==> config.mk <==
export PLATFORM = ihp-sg13g2
export DESIGN_NAME = key_matrix_scanner
export DESIGN_NICKNAME = d
export VERILOG_FILES = /design/src/rtl/tone_pkg.sv /design/src/rtl/key_debouncer.sv /design/src/rtl/key_matrix_scanner.sv
export SDC_FILE = /design/constraint.sdc
export NUM_CORES = 1
export LEC_CHECK = 0
export BUFFER_PORTS_ARGS = -buffer_cell sg13g2_buf_2
export CORE_MARGIN = 22
export CORE_UTILIZATION = 38
export CTS_CLUSTER_SIZE = 4
export DETAILED_ROUTE_END_ITERATION = 12
export GPL_TIMING_DRIVEN = 0
export PLACE_DENSITY = 0.51
export SYNTH_ARGS = -nofsm -noshare
export SYNTH_HDL_FRONTEND = slang
export SYNTH_SLANG_ARGS = --single-unit
export TNS_END_PERCENT = 5
==> constraint.sdc <==
create_clock -name CLK -period 2.7 [get_ports CLK]
set_clock_uncertainty 0.05 [all_clocks]
set_input_delay 0.27 -clock CLK [delete_from_list [all_inputs] [get_ports CLK]]
set_output_delay 0.27 -clock CLK [all_outputs]
set_load 0.02 [all_outputs]
==> src/rtl/tone_pkg.sv <==
// ============================================================================
// tone_pkg : shared widths and debounce state encoding for the tone path
// Rev 1.0
// ============================================================================
`default_nettype none

package tone_pkg;
    localparam int NOTE_W   = 4;
    localparam int NUM_ROWS = 4;
    localparam int NUM_COLS = 4;

    typedef enum logic [1:0] {
        IDLE = 2'd0,
        CAND = 2'd1,
        HELD = 2'd2
    } deb_state_t;
endpackage

`default_nettype wire

==> src/rtl/key_debouncer.sv <==
// ============================================================================
// key_debouncer : frame-rate press/release debounce producing note code,
//                 hold enable and a single-cycle press strobe
// Rev 1.0
// ============================================================================
`default_nettype none

module key_debouncer
    import tone_pkg::*;
#(
    parameter int DEBOUNCE_CNT = 8
) (
    input  logic              clk,
    input  logic              rst_n,
    input  logic              frame_end,
    input  logic              valid,
    input  logic [NOTE_W-1:0] code,
    output logic [NOTE_W-1:0] B_out,
    output logic              EN_out,
    output logic              KEY_PRESS
);
    localparam logic [7:0] C_DEB = 8'(DEBOUNCE_CNT);

    deb_state_t        r_state, w_state;
    logic [7:0]        r_cnt, w_cnt;
    logic [7:0]        r_rcnt, w_rcnt;
    logic [NOTE_W-1:0] r_cand, w_cand;
    logic [NOTE_W-1:0] r_b, w_b;
    logic              r_en, w_en;
    logic              r_kp, w_kp;

    always_ff @(posedge clk or negedge rst_n) begin
        if (!rst_n) begin
            r_state <= IDLE;
            r_cnt   <= 8'd0;
            r_rcnt  <= 8'd0;
            r_cand  <= '0;
            r_b     <= '0;
            r_en    <= 1'b0;
            r_kp    <= 1'b0;
        end else begin
            r_state <= w_state;
            r_cnt   <= w_cnt;
            r_rcnt  <= w_rcnt;
            r_cand  <= w_cand;
            r_b     <= w_b;
            r_en    <= w_en;
            r_kp    <= w_kp;
        end
    end

    always_comb begin
        w_state = r_state;
        w_cnt   = r_cnt;
        w_rcnt  = r_rcnt;
        w_cand  = r_cand;
        w_b     = r_b;
        w_en    = r_en;
        w_kp    = 1'b0;
        if (frame_end) begin
            case (r_state)
                IDLE: begin
                    if (valid) begin
                        if (C_DEB == 8'd1) begin
                            w_state = HELD;
                            w_b     = code;
                            w_en    = 1'b1;
                            w_kp    = 1'b1;
                            w_rcnt  = 8'd0;
                            w_cnt   = C_DEB;
                        end else begin
                            w_state = CAND;
                            w_cand  = code;
                            w_cnt   = 8'd1;
                        end
                    end
                end
                CAND: begin
                    if (!valid) begin
                        w_state = IDLE;
                        w_cnt   = 8'd0;
                    end else if (code == r_cand) begin
                        w_cnt = r_cnt + 8'd1;
                        if (w_cnt == C_DEB) begin
                            w_state = HELD;
                            w_b     = r_cand;
                            w_en    = 1'b1;
                            w_kp    = 1'b1;
                            w_rcnt  = 8'd0;
                        end
                    end else begin
                        w_cand = code;
                        w_cnt  = 8'd1;
                    end
                end
                HELD: begin
                    if (valid && code == r_b) begin
                        w_rcnt = 8'd0;
                    end else begin
                        w_rcnt = r_rcnt + 8'd1;
                        // B_out is deliberately left at the released key's code
                        if (w_rcnt == C_DEB) begin
                            w_state = IDLE;
                            w_en    = 1'b0;
                            w_cnt   = 8'd0;
                        end
                    end
                end
                default: w_state = IDLE;
            endcase
        end
    end

    assign B_out     = r_b;
    assign EN_out    = r_en;
    assign KEY_PRESS = r_kp;
endmodule

`default_nettype wire

==> src/rtl/key_matrix_scanner.sv <==
// ============================================================================
// key_matrix_scanner : 4x4 matrix column scan, row synchroniser, frame
//                      encoder and debounced note output
// Rev 1.0
// ============================================================================
`default_nettype none

module key_matrix_scanner
    import tone_pkg::*;
#(
    parameter int SCAN_DIV     = 16,
    parameter int DEBOUNCE_CNT = 8
) (
    input  logic                CLK,
    input  logic                RST_N,
    input  logic [NUM_ROWS-1:0] ROW_in,
    output logic [NUM_COLS-1:0] COL_out,
    output logic [NOTE_W-1:0]   B_out,
    output logic                EN_out,
    output logic                KEY_PRESS
);
    localparam int          NUM_KEYS   = NUM_ROWS * NUM_COLS;
    localparam logic [15:0] C_DIV_LAST = 16'(SCAN_DIV - 1);

    logic [1:0]          r_rst_pipe;
    logic                w_rst_n;
    logic [15:0]         r_div;
    logic [1:0]          r_col;
    logic [NUM_ROWS-1:0] r_row_meta, r_row_sync;
    logic [NUM_KEYS-1:0] r_keys, w_merged;
    logic                w_sample, w_frame_end, w_valid;
    logic [NOTE_W-1:0]   w_code;

    // Assert asynchronously, release on a clock edge
    always_ff @(posedge CLK or negedge RST_N) begin
        if (!RST_N) r_rst_pipe <= 2'b00;
        else        r_rst_pipe <= {r_rst_pipe[0], 1'b1};
    end
    assign w_rst_n = r_rst_pipe[1];

    always_ff @(posedge CLK or negedge w_rst_n) begin
        if (!w_rst_n) begin
            r_div <= 16'd0;
            r_col <= 2'd0;
        end else if (r_div == C_DIV_LAST) begin
            r_div <= 16'd0;
            r_col <= r_col + 2'd1;
        end else begin
            r_div <= r_div + 16'd1;
        end
    end

    assign COL_out = ~(4'b0001 << r_col);

    always_ff @(posedge CLK or negedge w_rst_n) begin
        if (!w_rst_n) begin
            r_row_meta <= '1;
            r_row_sync <= '1;
        end else begin
            r_row_meta <= ROW_in;
            r_row_sync <= r_row_meta;
        end
    end

    assign w_sample    = (r_div == C_DIV_LAST);
    assign w_frame_end = w_sample && (r_col == 2'd3);

    // Fold the current column's sample in so the frame-end view includes column 3
    always_comb begin
        w_merged = r_keys;
        if (w_sample) begin
            for (int r = 0; r < NUM_ROWS; r++) begin
                if (!r_row_sync[r]) w_merged[{r_col, 2'(r)}] = 1'b1;
            end
        end
    end

    always_ff @(posedge CLK or negedge w_rst_n) begin
        if (!w_rst_n)         r_keys <= '0;
        else if (w_frame_end) r_keys <= '0;
        else if (w_sample)    r_keys <= w_merged;
    end

    always_comb begin
        w_valid = |w_merged;
        w_code  = '0;
        for (int i = NUM_KEYS - 1; i >= 0; i--) begin
            if (w_merged[i]) w_code = 4'(i);
        end
    end

    key_debouncer #(
        .DEBOUNCE_CNT (DEBOUNCE_CNT)
    ) u_debouncer (
        .clk       (CLK),
        .rst_n     (w_rst_n),
        .frame_end (w_frame_end),
        .valid     (w_valid),
        .code      (w_code),
        .B_out     (B_out),
        .EN_out    (EN_out),
        .KEY_PRESS (KEY_PRESS)
    );
endmodule

`default_nettype wire

==> PnR_summary.wiki, run 1 <==
{| class="wikitable"
! Metric !! Value
|-
| Slew at the pin closest to its max-slew limit || 0.3819 ns
|-
| Routed wire length on Metal4 || 354 microns
|-
| Class of the tightest hold or removal check || input pin to flip-flop
|-
| Final worst path period need || 2.494 ns
|-
| Via count of the first global-routing pass || 3579
|-
| RePlAce Congestion || 0.4787
|-
| Smallest setup slack after layout || 0.2058 ns
|-
| Count of nets left with antenna violations after detail routing || 0
|-
| Violations in the final reports || fanout limit
|-
| Synth cell types || 34
|-
| Start point of the worst hold path || ROW_in[3]
|-
| Post-placement setup slack || -0.1302 ns
|-
| Nature of the critical path endpoint || flip-flop
|-
| Critical register-to-register path startpoint || r_div[7]
|-
| Final hold violations || 0
|-
| Number of antenna violations at the first check in global routing || 0
|-
| Buffers from clock root to sink, at most || 2
|-
| Crit start category || flip-flop
|-
| Critical path arrival || 2.62 ns
|-
| Cell Pwr Density || 319.2 nW/um^2
|-
| Top-area cell type share of the netlist area || 0.4730
|-
| Top cells by area, synth || dfrbpq_1 (47%), a21oi_1 (5.6%), nor2_1 (5.2%), o21ai_1 (4.3%), and2_1 (4.0%)
|-
| TritonCTS clock tree || built
|-
| IR Drop Worst-Case VDD || 6.397 mV
|-
| Area growth from synthesis to final layout || 16.50%
|-
| Finished layout cell area || 8687 sq um
|-
| Area after DPL || 7796 sq um
|-
| Max Cap Violations || 0
|-
| Max frequency || 400.9 MHz
|-
| Synth Cell Area || 7457 sq um
|-
| CTS Sinks || 72
|-
| DRC errors left || 0
|-
| Share of the clock period used by the worst path after layout || 0.9238
|-
| Metal2 layer wirelength in the final routing || 7.143 mm
|-
| Total Wirelength || 14.46 mm
|-
| Cell family with the largest share of critical-path delay || simple AND/OR/NAND/NOR gates
|-
| DIE AREA || 33890 sq um
|-
| Post-layout net count || 560
|-
| Reg clk slew, reported paths || 0.03 ns
|-
| Dominant synthesized flop cell || dfrbpq_1
|-
| Post-CTS Hold Fix Bufs || 0
|-
| Pins over their fanout limit || 1
|-
| Synth warnings || 1
|-
| Die outline width || 184.1 microns
|-
| Result of the run || finished with violations
|-
| Buffers added on ports || 15
|-
| Relative slew margins || 0.8477
|-
| Cell count after synthesis || 482
|-
| Site Rows || 36
|-
| Critical Path Source || r_div[7]
|-
| Data required time at the worst endpoint || 2.83 ns
|-
| Overall die height || 184.1 microns
|-
| Maximum cell stage delay along the critical path || 0.25 ns
|-
| Avg Inst Size Synth || 15.47 sq um
|-
| Post-synthesis net count || 488
|-
| Gr usage total || 0.05997
|-
| Root buffer cell || buf_8
|-
| Setup repair after global routing missed its margin || no
|-
| Inserted tap cell count || 0
|-
| Iteration count of the initial detailed-routing pass || 4
|-
| Total number of H-tree levels || 4
|-
| Register bit count reported by yosys || 72
|-
| Critical path, cell by cell || nor4_2 > and4_1 > buf_4 > buf_1 > a21oi_1 > a221oi_1 > o21ai_1 > xnor2_1 > and4_1 > buf_8 > buf_4 > buf_8 > buf_2 > nand4_1 > nand3_1
|-
| Critical path fanouts, max || 8
|-
| Remaining Overflow, GRT || 0
|-
| First-pass GRT wire length || 23.11 mm
|-
| Cell with the biggest individual delay on the critical path || nor4_2
|-
| # IOs || 16
|-
| Ant diodes || 0
|-
| Leakage power of the design || 695.8 nW
|-
| Library cell with the largest summed area after synthesis || dfrbpq_1
|-
| Initial standard-cell utilization of the core || 0.3923
|-
| Placeable core region || 19010 sq um
|-
| Ratio of cells with drive above 1 in the final layout || 0.1054
|-
| Buf/Inv on CP || 6
|-
| Start-to-end type of the worst setup path || flip-flop to flip-flop
|-
| Wire per inst || 25.83 microns
|-
| WL Metal3 || 6.964 mm
|-
| Final slew viol count || 0
|-
| # setup viols final || 0
|-
| Insertion delay to the later sink of the worst-skew pair || 0.30 ns
|-
| Routed via count divided by cell count || 6.470
|-
| Number of clock buffers inserted by TritonCTS || 17
|-
| Sequential-to-total area share from yosys stat || 0.4730
|-
| Filler Cells Inserted || 1140
|-
| Via count || 3623
|-
| Total negative slack || 0 ns
|-
| Drt initial violations || 229
|-
| Maximum number of pins on one net before global-route repair || 17
|-
| Final hold slack || 0.03385 ns
|-
| Half-perimeter wire length of the detailed placement result || 10.76 mm
|}
synth_stat cells (9+ instances only):
library cell and number:
nand4_1 15, nor2_1 53, dfrbpq_1 72, mux2_1 9, xnor2_1 14, o21ai_1 35, and2_1 33, nand2_1 37
a21oi_1 46, nor3_1 12, buf_1 18, inv_1 28, nand3_1 25
cells by family (layout without fill, tap and decap cells):
logic type | count (synthesis) | count (layout) | synth area share
multiplexers | 9 | 9 | 0.02190
buffers and inverters | 58 | 136 | 0.06326
XOR/XNOR | 20 | 20 | 0.03893
other | 1 | 1 | 0.0009732
AO/OA/AOI/OAI | 95 | 95 | 0.1233
AND/OR/NAND/NOR | 227 | 227 | 0.2786
flip-flops | 72 | 72 | 0.4730
what timing repair did:
item | 4_1_cts | 5_1_grt
setup endpoints to repair | 20 | 19
setup buffers | 8 | 3
pin swaps | 3 | 6
hold endpoints to repair | 0 | 0
cloned | 0 | 0
gates resized for setup | 2 | 5
placed cells by master, fill, tap and decap left out:
| cell type | n |
|---|---|
| nand2_1 | 37 |
| and2_1 | 33 |
| nand2b_1 | 6 |
| nor2b_2 | 1 |
| a221oi_1 | 5 |
| a21oi_2 | 1 |
| and4_1 | 6 |
| nor2b_1 | 7 |
| nand2_2 | 1 |
| buf_1 | 48 |
| xor2_1 | 6 |
| buf_8 | 5 |
| mux2_1 | 9 |
| dfrbpq_1 | 72 |
| a21o_1 | 6 |
| buf_2 | 25 |
| or4_1 | 2 |
| nor3_1 | 12 |
| buf_16 | 16 |
| and3_1 | 5 |
| nor2_1 | 53 |
| a22oi_1 | 2 |
| xnor2_1 | 14 |
| o21ai_1 | 35 |
| nand3b_1 | 2 |
| nand3_1 | 25 |
| nor4_1 | 8 |
| tiehi | 1 |
| or3_1 | 4 |
| inv_1 | 36 |
| nor4_2 | 4 |
| a21oi_1 | 46 |
| buf_4 | 6 |
| nand4_1 | 15 |
| or2_1 | 6 |
per-stage QoR:
stage	util	instances	total power, mW
finish	0.4570	560	2.773
global placement	0.3995	497	1.496
detailed placement	0.4102	525	1.497
floorplan	-	482	1.479
CTS	0.4552	558	2.792
global route	0.4570	560	2.843
final cells by class:
type,count,area (sq um),area share
Clock inverter,8,43.55,0.005013
Multi-Input combinational cell,351,3451,0.3972
Clock buffer,17,749.3,0.08626
Buffer,29,312.1,0.03592
Timing Repair Buffer,54,444.5,0.05117
Inverter,28,152.4,0.01754
Sequential cell,72,3527,0.4060
Tie cell,1,7.258,0.0008354
registers in the layout, indices dropped and copies added (netlist names):
name and flops:
r_col 2, r_div 16, r_keys 16, r_row_meta 4
r_row_sync 4, r_rst_pipe 2, u_debouncer.B_out 4, u_debouncer.EN_out 1
u_debouncer.KEY_PRESS 1, u_debouncer.r_cand 4, u_debouncer.r_cnt 8, u_debouncer.r_rcnt 8
u_debouncer.r_state 2
path summary, 6_finish.rpt:
| kind | end | slack (ns) | depth (start not counted) |
|---|---|---|---|
| worst min register to register | r_rst_pipe[1] | 0.14 | 0 |
| worst max register to register | u_debouncer.r_cnt[3] | 0.21 | 15 |
| worst min-delay path | r_row_meta[3] | 0.03 | 2 |
| worst max-delay path | u_debouncer.r_cnt[3] | 0.21 | 15 |
| min in group asynchronous | r_rst_pipe[0] | 0.10 | 1 |
| max in group asynchronous | u_debouncer.B_out[3] | 1.64 | 3 |
where the power goes:
part | switching [mW] | internal [mW]
Combinational | 0.0321 | 0.0139
Sequential | 0.00455 | 1.43
Clock | 0.393 | 0.894
per-layer routing:
layer   vias to the layer above  global-route usage  part of all wire
Metal1                     1864                   -                 -
Metal2                     1670              0.1397              0.49
Metal3                       89              0.1039              0.48
Metal4                        0           0.0001334             0.024
Metal5                        -                   0                 0
Power figures use the tool's default switching activity.
==> inputs of run 2 (changes only) <==
--- a/config.mk
+++ b/config.mk
@@ -8,6 +8,7 @@
 export BUFFER_PORTS_ARGS = -buffer_cell sg13g2_buf_2
 export CORE_MARGIN = 22
 export CORE_UTILIZATION = 38
+export CTS_BUF_LIST = sg13g2_buf_4 sg13g2_buf_8
 export CTS_CLUSTER_SIZE = 4
 export DETAILED_ROUTE_END_ITERATION = 12
 export GPL_TIMING_DRIVEN = 0
==> PnR_summary.wiki, run 2 (synthesized netlist as in run 1, its figures left out) <==
{| class="wikitable"
! Metric !! Value
|-
| Result of the run || finished with violations
|-
| Violations in the final reports || fanout limit
|-
| Filler Cells Inserted || 1163 (+2.0%)
|-
| Buf/Inv on CP || 10 (+4)
|-
| Nature of the critical path endpoint || flip-flop
|-
| Relative slew margins || 0.8499 (+0.002228)
|-
| Crit start category || flip-flop
|-
| Insertion delay to the later sink of the worst-skew pair || 0.23 ns (-0.07 ns)
|-
| Area taken by flip-flops and latches || 3527 sq um (unchanged)
|-
| Final worst path period need || 2.521 ns (+0.02683 ns)
|-
| Layout Cells excl Fill || 562 (+0.36%)
|-
| Commonest cells after routing, fill and taps aside || dfrbpq_1 (72), nor2_1 (53), buf_1 (50)
|-
| WL Metal3 || 6.911 mm (-0.76%)
|-
| Half-perimeter wire length of the detailed placement result || 10.76 mm (unchanged)
|-
| Cell Pwr Density || 271.5 nW/um^2 (-15%)
|-
| Cell with the biggest individual delay on the critical path || nor4_2
|-
| Setup slack of the worst register-to-register path || 0.18 ns (-0.03 ns)
|-
| Max Cap Violations || 0 (unchanged)
|-
| Slew at the pin closest to its max-slew limit || 0.3763 ns (-0.005586 ns)
|-
| Worst-case reg-to-reg path depth || 19 (+4)
|-
| Max frequency || 396.7 MHz (-1.1%)
|-
| Final slew viol count || 0 (unchanged)
|-
| Routed via count divided by cell count || 6.367 (-1.6%)
|-
| Root buffer cell || buf_8
|-
| Iteration count of the initial detailed-routing pass || 4 (unchanged)
|-
| DRC errors left || 0 (unchanged)
|-
| Critical path, cell by cell || nor4_2 > nand4_1 > buf_2 > buf_1 > buf_1 > buf_1 > buf_1 > o21ai_1 > a22oi_1 > buf_4 > nor2b_1 > a221oi_1 > and4_1 > buf_8 > buf_4 > buf_8 > buf_2 > nand4_1 > nand3_1
|-
| DIE AREA || 33890 sq um (unchanged)
|-
| Final hold violations || 0 (unchanged)
|-
| Via count of the first global-routing pass || 3603 (+0.67%)
|-
| Start point of the worst hold path || ROW_in[3]
|-
| Cell family with the largest share of critical-path delay || buffers and inverters
|-
| Remaining Overflow, GRT || 0 (unchanged)
|-
| Critical path arrival || 2.58 ns (-0.04 ns)
|-
| Overall die height || 184.1 microns (unchanged)
|-
| Critical path fanouts, max || 8 (unchanged)
|-
| Buffers from clock root to sink, at most || 2 (unchanged)
|-
| RePlAce Congestion || 0.4787 (unchanged)
|-
| Share of the clock period used by the worst path after layout || 0.9337 (+0.009935)
|-
| Most frequent cell on the critical path || buf_1
|-
| Post-layout net count || 562 (+0.36%)
|-
| Post-placement setup slack || -0.1302 ns (unchanged)
|-
| Gr usage total || 0.05971 (-0.0002619)
|-
| Ratio of cells with drive above 1 in the final layout || 0.1050 (-0.0003749)
|-
| Pins over their fanout limit || 1 (unchanged)
|-
| Maximum number of pins on one net before global-route repair || 17 (unchanged)
|-
| Drt initial violations || 176 (-23%)
|-
| Data required time at the worst endpoint || 2.75 ns (-0.08 ns)
|-
| TritonCTS clock tree || built
|-
| Reg clk slew, reported paths || 0.03 ns (about the same)
|-
| CTS Sinks || 72 (unchanged)
|-
| Maximum cell stage delay along the critical path || 0.25 ns (about the same)
|-
| Count of nets left with antenna violations after detail routing || 0 (unchanged)
|-
| Start-to-end type of the worst setup path || flip-flop to flip-flop
|-
| Site Rows || 36 (unchanged)
|-
| First-pass GRT wire length || 23.09 mm (about the same)
|-
| # IOs || 16 (unchanged)
|-
| Hold Crit Depth || 2 (unchanged)
|-
| Top flop regs || r_div (16), r_keys (16)
|-
| Smallest setup slack after layout || 0.1789 ns (-0.02683 ns)
|-
| # setup viols final || 0 (unchanged)
|-
| Total Wirelength || 14.34 mm (-0.84%)
|-
| Ant diodes || 0 (unchanged)
|-
| Initial standard-cell utilization of the core || 0.3923 (unchanged)
|-
| Critical register-to-register path startpoint || r_div[7]
|-
| IR Drop Worst-Case VDD || 4.102 mV (-36%)
|-
| Via count || 3578 (-1.2%)
|-
| Placed cell count || 525 (unchanged)
|-
| Placeable core region || 19010 sq um (unchanged)
|-
| Metal2 layer wirelength in the final routing || 7.133 mm (-0.14%)
|-
| Terminating pin of the worst hold path || r_row_meta[3]
|-
| Buffers added on ports || 15 (unchanged)
|-
| Inserted tap cell count || 0 (unchanged)
|-
| Area growth from synthesis to final layout || 12.02%
|-
| Number of antenna violations at the first check in global routing || 0 (unchanged)
|-
| Die outline width || 184.1 microns (unchanged)
|-
| Capture instance of the worst register-to-register path || u_debouncer.r_cnt[2]
|-
| Wire per inst || 25.52 microns (-1.2%)
|-
| Routed wire length on Metal4 || 276 microns (-22%)
|-
| Class of the tightest hold or removal check || input pin to flip-flop
|-
| Leakage power of the design || 706.3 nW (+1.5%)
|-
| Most common cell after layout, fill and taps aside || dfrbpq_1
|-
| Number of clock buffers inserted by TritonCTS || 17 (unchanged)
|-
| Setup repair after global routing missed its margin || no
|-
| Total number of H-tree levels || 4 (unchanged)
|-
| Multi-input combinational cell area || 3451 sq um (unchanged)
|}
[run 2: metal layers]
metal	GRT usage	part of all wire
Metal2	0.1393	0.50
Metal3	0.1032	0.48
Metal4	0.0001334	0.019
Metal5	0	0.0013
[run 2: worst max path at each step]
| stage | start | endpoint | slack [ns] | cells after the start |
|---|---|---|---|---|
| after CTS | r_div[6] | u_debouncer.r_cnt[2] | 0.05 | 16 |
| after floorplan | r_div[1] | u_debouncer.B_out[0] | 0.79 | 12 |
| final | r_div[7] | u_debouncer.r_cnt[2] | 0.18 | 19 |
| after detailed placement | r_div[7] | u_debouncer.r_cnt[2] | -0.13 | 14 |
| after global routing | r_div[5] | u_debouncer.r_cnt[3] | 0.01 | 20 |
| after global placement | r_div[0] | u_debouncer.B_out[0] | 0.35 | 12 |
[run 2: power by group]
part	switching [mW]	total [mW]	internal, mW
Clock	0.317	0.784	0.467
Combinational	0.0322	0.0462	0.0139
Sequential	0.00446	1.44	1.43
Total	0.353	2.27	1.91
[run 2: through the flow]
stage          total power, mW  setup TNS (ns)  hold WS, ns  utilization  cell area, sq um
5_1_grt                  2.339               0      0.07807       0.4395              8354
3_3_place_gp             1.496               0       0.1364       0.3995              7593
3_5_place_dp             1.497         -0.9167       0.1342       0.4102              7796
2_1_floorplan            1.479               0       0.1336            -              7457
4_1_cts                  2.286               0      0.08624       0.4369              8305
6_report                 2.268               0       0.1019       0.4395              8354
[run 2: layout make-up]
cell class	count	area share
timing repair buffer	56	0.05495
tie	1	0.0008688
multi-input combinational	351	0.4131
buffer	29	0.03736
clock inverter	8	0.005213
inverter	28	0.01825
clock buffer	17	0.04800
sequential	72	0.4222
[run 2: worst reg2reg max path, stage delays in order (launching register included)]
cell	delay (ns)
dfrbpq_1	0.22
nor4_2	0.25
nand4_1	0.15
buf_2	0.12
buf_1	0.07
buf_1	0.06
buf_1	0.06
buf_1	0.07
o21ai_1	0.10
a22oi_1	0.11
buf_4	0.11
nor2b_1	0.08
a221oi_1	0.18
and4_1	0.21
buf_8	0.08
buf_4	0.12
buf_8	0.09
buf_2	0.11
nand4_1	0.11
nand3_1	0.05
[run 2: repair_timing]
| action | in CTS | in global routing |
|---|---|---|
| gates cloned | 0 | 0 |
| hold buffers | 0 | 0 |
| endpoints found under the setup margin | 20 | 21 |
| setup buffers | 8 | 5 |
| pin swaps | 3 | 6 |
| gates resized for setup | 2 | 6 |
==> inputs of run 3 (changes only) <==
--- a/config.mk
+++ b/config.mk
@@ -7,12 +7,12 @@
 export LEC_CHECK = 0
 export BUFFER_PORTS_ARGS = -buffer_cell sg13g2_buf_2
 export CORE_MARGIN = 22
-export CORE_UTILIZATION = 38
+export CORE_UTILIZATION = 55
 export CTS_BUF_LIST = sg13g2_buf_4 sg13g2_buf_8
 export CTS_CLUSTER_SIZE = 4
 export DETAILED_ROUTE_END_ITERATION = 12
 export GPL_TIMING_DRIVEN = 0
-export PLACE_DENSITY = 0.51
+export PLACE_DENSITY = 0.71
 export SYNTH_ARGS = -nofsm -noshare
 export SYNTH_HDL_FRONTEND = slang
 export SYNTH_SLANG_ARGS = --single-unit
==> PnR_summary.wiki, run 3 (synthesized netlist as in run 1, its figures left out) <==
{| class="wikitable"
! Metric !! Value
|-
| Result of the run || finished with violations
|-
| Violations in the final reports || fanout limit
|-
| Power share of the clock group || 0.337 (-0.009)
|-
| Final hold slack || 0.05650 ns (-0.04542 ns)
|-
| Switching power || 0.3380 mW (-4.3%)
|-
| Placed cell count || 525 (unchanged)
|-
| Placeable core region || 13170 sq um (-31%)
|-
| Final worst path period need || 2.541 ns (+0.01966 ns)
|-
| First-pass GRT wire length || 21.87 mm (-5.3%)
|-
| Max frequency || 393.6 MHz (-0.77%)
|-
| Nature of the critical path endpoint || flip-flop
|-
| RePlAce Congestion || 0.4784 (about the same)
|-
| Commonest cells after routing, fill and taps aside || dfrbpq_1 (72), nor2_1 (53), a21oi_1 (46)
|-
| Setup slack of the worst register-to-register path || 0.16 ns (-0.02 ns)
|-
| # setup viols final || 0 (unchanged)
|-
| Number of clock buffers inserted by TritonCTS || 17 (unchanged)
|-
| Slew at the pin closest to its max-slew limit || 0.3385 ns (-0.03774 ns)
|-
| Cell-internal power || 1.904 mW (-0.51%)
|-
| Maximum number of pins on one net before global-route repair || 17 (unchanged)
|-
| Ant diodes || 0 (unchanged)
|-
| Multi-input combinational cell area || 3451 sq um (unchanged)
|-
| Wire per inst || 23.93 microns (-6.2%)
|-
| Overall die height || 160.4 microns (-13%)
|-
| Post-layout net count || 558 (-0.71%)
|-
| Reg clk slew, reported paths || 0.03 ns (about the same)
|-
| Relative slew margins || 0.8650 (+0.01505)
|-
| Initial standard-cell utilization of the core || 0.5661 (+0.1738)
|-
| Drt initial violations || 300 (+70%)
|-
| Insertion delay to the later sink of the worst-skew pair || 0.34 ns (+0.11 ns)
|-
| Top flop regs || r_div (16), r_keys (16)
|-
| Portion of total power attributed to combinational logic || 0.022 (+0.002)
|-
| Filler Cells Inserted || 676 (-42%)
|-
| Gr usage total || 0.07324 (+0.01353)
|-
| IR Drop Worst-Case VDD || 8.018 mV (+95%)
|-
| Buffers from clock root to sink, at most || 2 (unchanged)
|-
| Net switching fraction of the power || 0.1507 (-0.005066)
|-
| Site Rows || 30 (-17%)
|-
| Area taken by flip-flops and latches || 3527 sq um (unchanged)
|-
| Critical path fanouts, max || 8 (unchanged)
|-
| Leakage power of the design || 350.7 nW (-50%)
|-
| DIE AREA || 25740 sq um (-24%)
|-
| Inserted tap cell count || 0 (unchanged)
|-
| Number of antenna violations at the first check in global routing || 0 (unchanged)
|-
| Iteration count of the initial detailed-routing pass || 4 (unchanged)
|-
| TritonCTS clock tree || built
|-
| Buffers added on ports || 15 (unchanged)
|-
| Total number of H-tree levels || 4 (unchanged)
|-
| Crit start category || flip-flop
|-
| # IOs || 16 (unchanged)
|-
| Count of nets left with antenna violations after detail routing || 0 (unchanged)
|-
| Final hold violations || 0 (unchanged)
|-
| Max Cap Violations || 0 (unchanged)
|-
| Area growth from synthesis to final layout || 11.78%
|-
| Critical path arrival || 2.70 ns (+0.12 ns)
|-
| Via count of the first global-routing pass || 3585 (-0.50%)
|-
| Start-to-end type of the worst setup path || flip-flop to flip-flop
|-
| Root buffer cell || buf_4
|-
| Final slew viol count || 0 (unchanged)
|-
| Pins over their fanout limit || 1 (unchanged)
|-
| Via count || 3624 (+1.3%)
|-
| Remaining Overflow, GRT || 0 (unchanged)
|-
| Cell Pwr Density || 269.1 nW/um^2 (-0.91%)
|-
| DRC errors left || 0 (unchanged)
|-
| Total Power || 2.243 mW (-1.1%)
|-
| Layout Cells excl Fill || 558 (-0.71%)
|-
| Core utilization of the finished layout || 0.6328 (+0.1933)
|-
| Ratio of cells with drive above 1 in the final layout || 0.1004 (-0.004624)
|-
| Routed via count divided by cell count || 6.495 (+2.0%)
|-
| Data required time at the worst endpoint || 2.86 ns (+0.11 ns)
|-
| Half-perimeter wire length of the detailed placement result || 10.11 mm (-6.0%)
|-
| Class of the tightest hold or removal check || input pin to async pin
|-
| Total Wirelength || 13.35 mm (-6.9%)
|-
| Share of the clock period used by the worst path after layout || 0.9410 (+0.007282)
|-
| Die outline width || 160.4 microns (-13%)
|-
| CTS Sinks || 72 (unchanged)
|-
| Most common cell after layout, fill and taps aside || dfrbpq_1
|-
| Sequential fraction of design power || 0.641 (+0.007)
|-
| Setup repair after global routing missed its margin || no
|}
[run 3: cell count changes in the layout (fill, tap and decap cells not counted), sizes merged]
cell         previous run  this run
buf                   102        94
dlygate4sd3             0         4
[run 3: what timing repair did]
action | 4_1_cts | 5_1_grt
setup buffers | 1 | 4
hold buffers | 4 | 0
resized for setup | 1 | 3
endpoints found under the hold margin | 4 | 0
setup endpoints to repair | 8 | 19
pin swaps | 0 | 5
[run 3: layout make-up]
class,instances,area share
sequential,72,0.4232
multi-input combinational,351,0.4140
timing repair buffer,52,0.05398
clock buffer,17,0.04702
buffer,29,0.03744
inverter,28,0.01828
clock inverter,8,0.005224
tie,1,0.0008707
[run 3: final timing paths]
kind	end	start	cells after the start
min reg2reg	r_row_sync[0]	r_row_meta[0]	0
min in group CLK	r_row_sync[0]	r_row_meta[0]	0
min	r_rst_pipe[0]	RST_N	1
max in group asynchronous	r_row_sync[0]	r_rst_pipe[1]	4
max reg2reg	u_debouncer.r_cnt[1]	r_div[5]	16
max	u_debouncer.r_cnt[1]	r_div[5]	16
[run 3: power groups by stage]
stage	Combinational (mW)	Clock [mW]	Sequential (mW)
finish	0.0489	0.757	1.44
global placement	0.0258	0	1.47
detailed placement	0.0445	0	1.45
global route	0.0539	0.809	1.44
CTS	0.0483	0.773	1.44
floorplan	0.0179	0	1.46
[run 3: critical path: stages, from the launching register on]
cell      delay, ns
dfrbpq_1       0.22
nor4_2         0.24
nand4_1        0.15
buf_2          0.12
buf_4          0.09
buf_2          0.12
o21ai_1        0.16
o21ai_1        0.13
a21o_1         0.17
mux2_1         0.16
and4_1         0.17
buf_8          0.08
buf_2          0.14
buf_8          0.10
buf_2          0.11
nand4_1        0.14
nand3_1        0.06
[run 3: metrics by stage]
step | TNS [ns] | area [sq um] | setup WS (ns)
after floorplan | 0 | 7457 | 0.7944
after global placement | 0 | 7593 | 0.4165
after detailed placement | -0.3064 | 7796 | -0.07447
after CTS | 0 | 8308 | 0.05322
after global routing | 0 | 8335 | 0.001513
final | 0 | 8335 | 0.1593
[run 3: metal layers]
| layer | wire (microns) | vias to the layer above | GRT usage |
|---|---|---|---|
| Metal5 | 0 | - | 0 |
| Metal4 | 483 | 0 | 0.002471 |
| Metal3 | 6066 | 108 | 0.1170 |
| Metal2 | 6801 | 1668 | 0.1811 |
| Metal1 | - | 1848 | - |
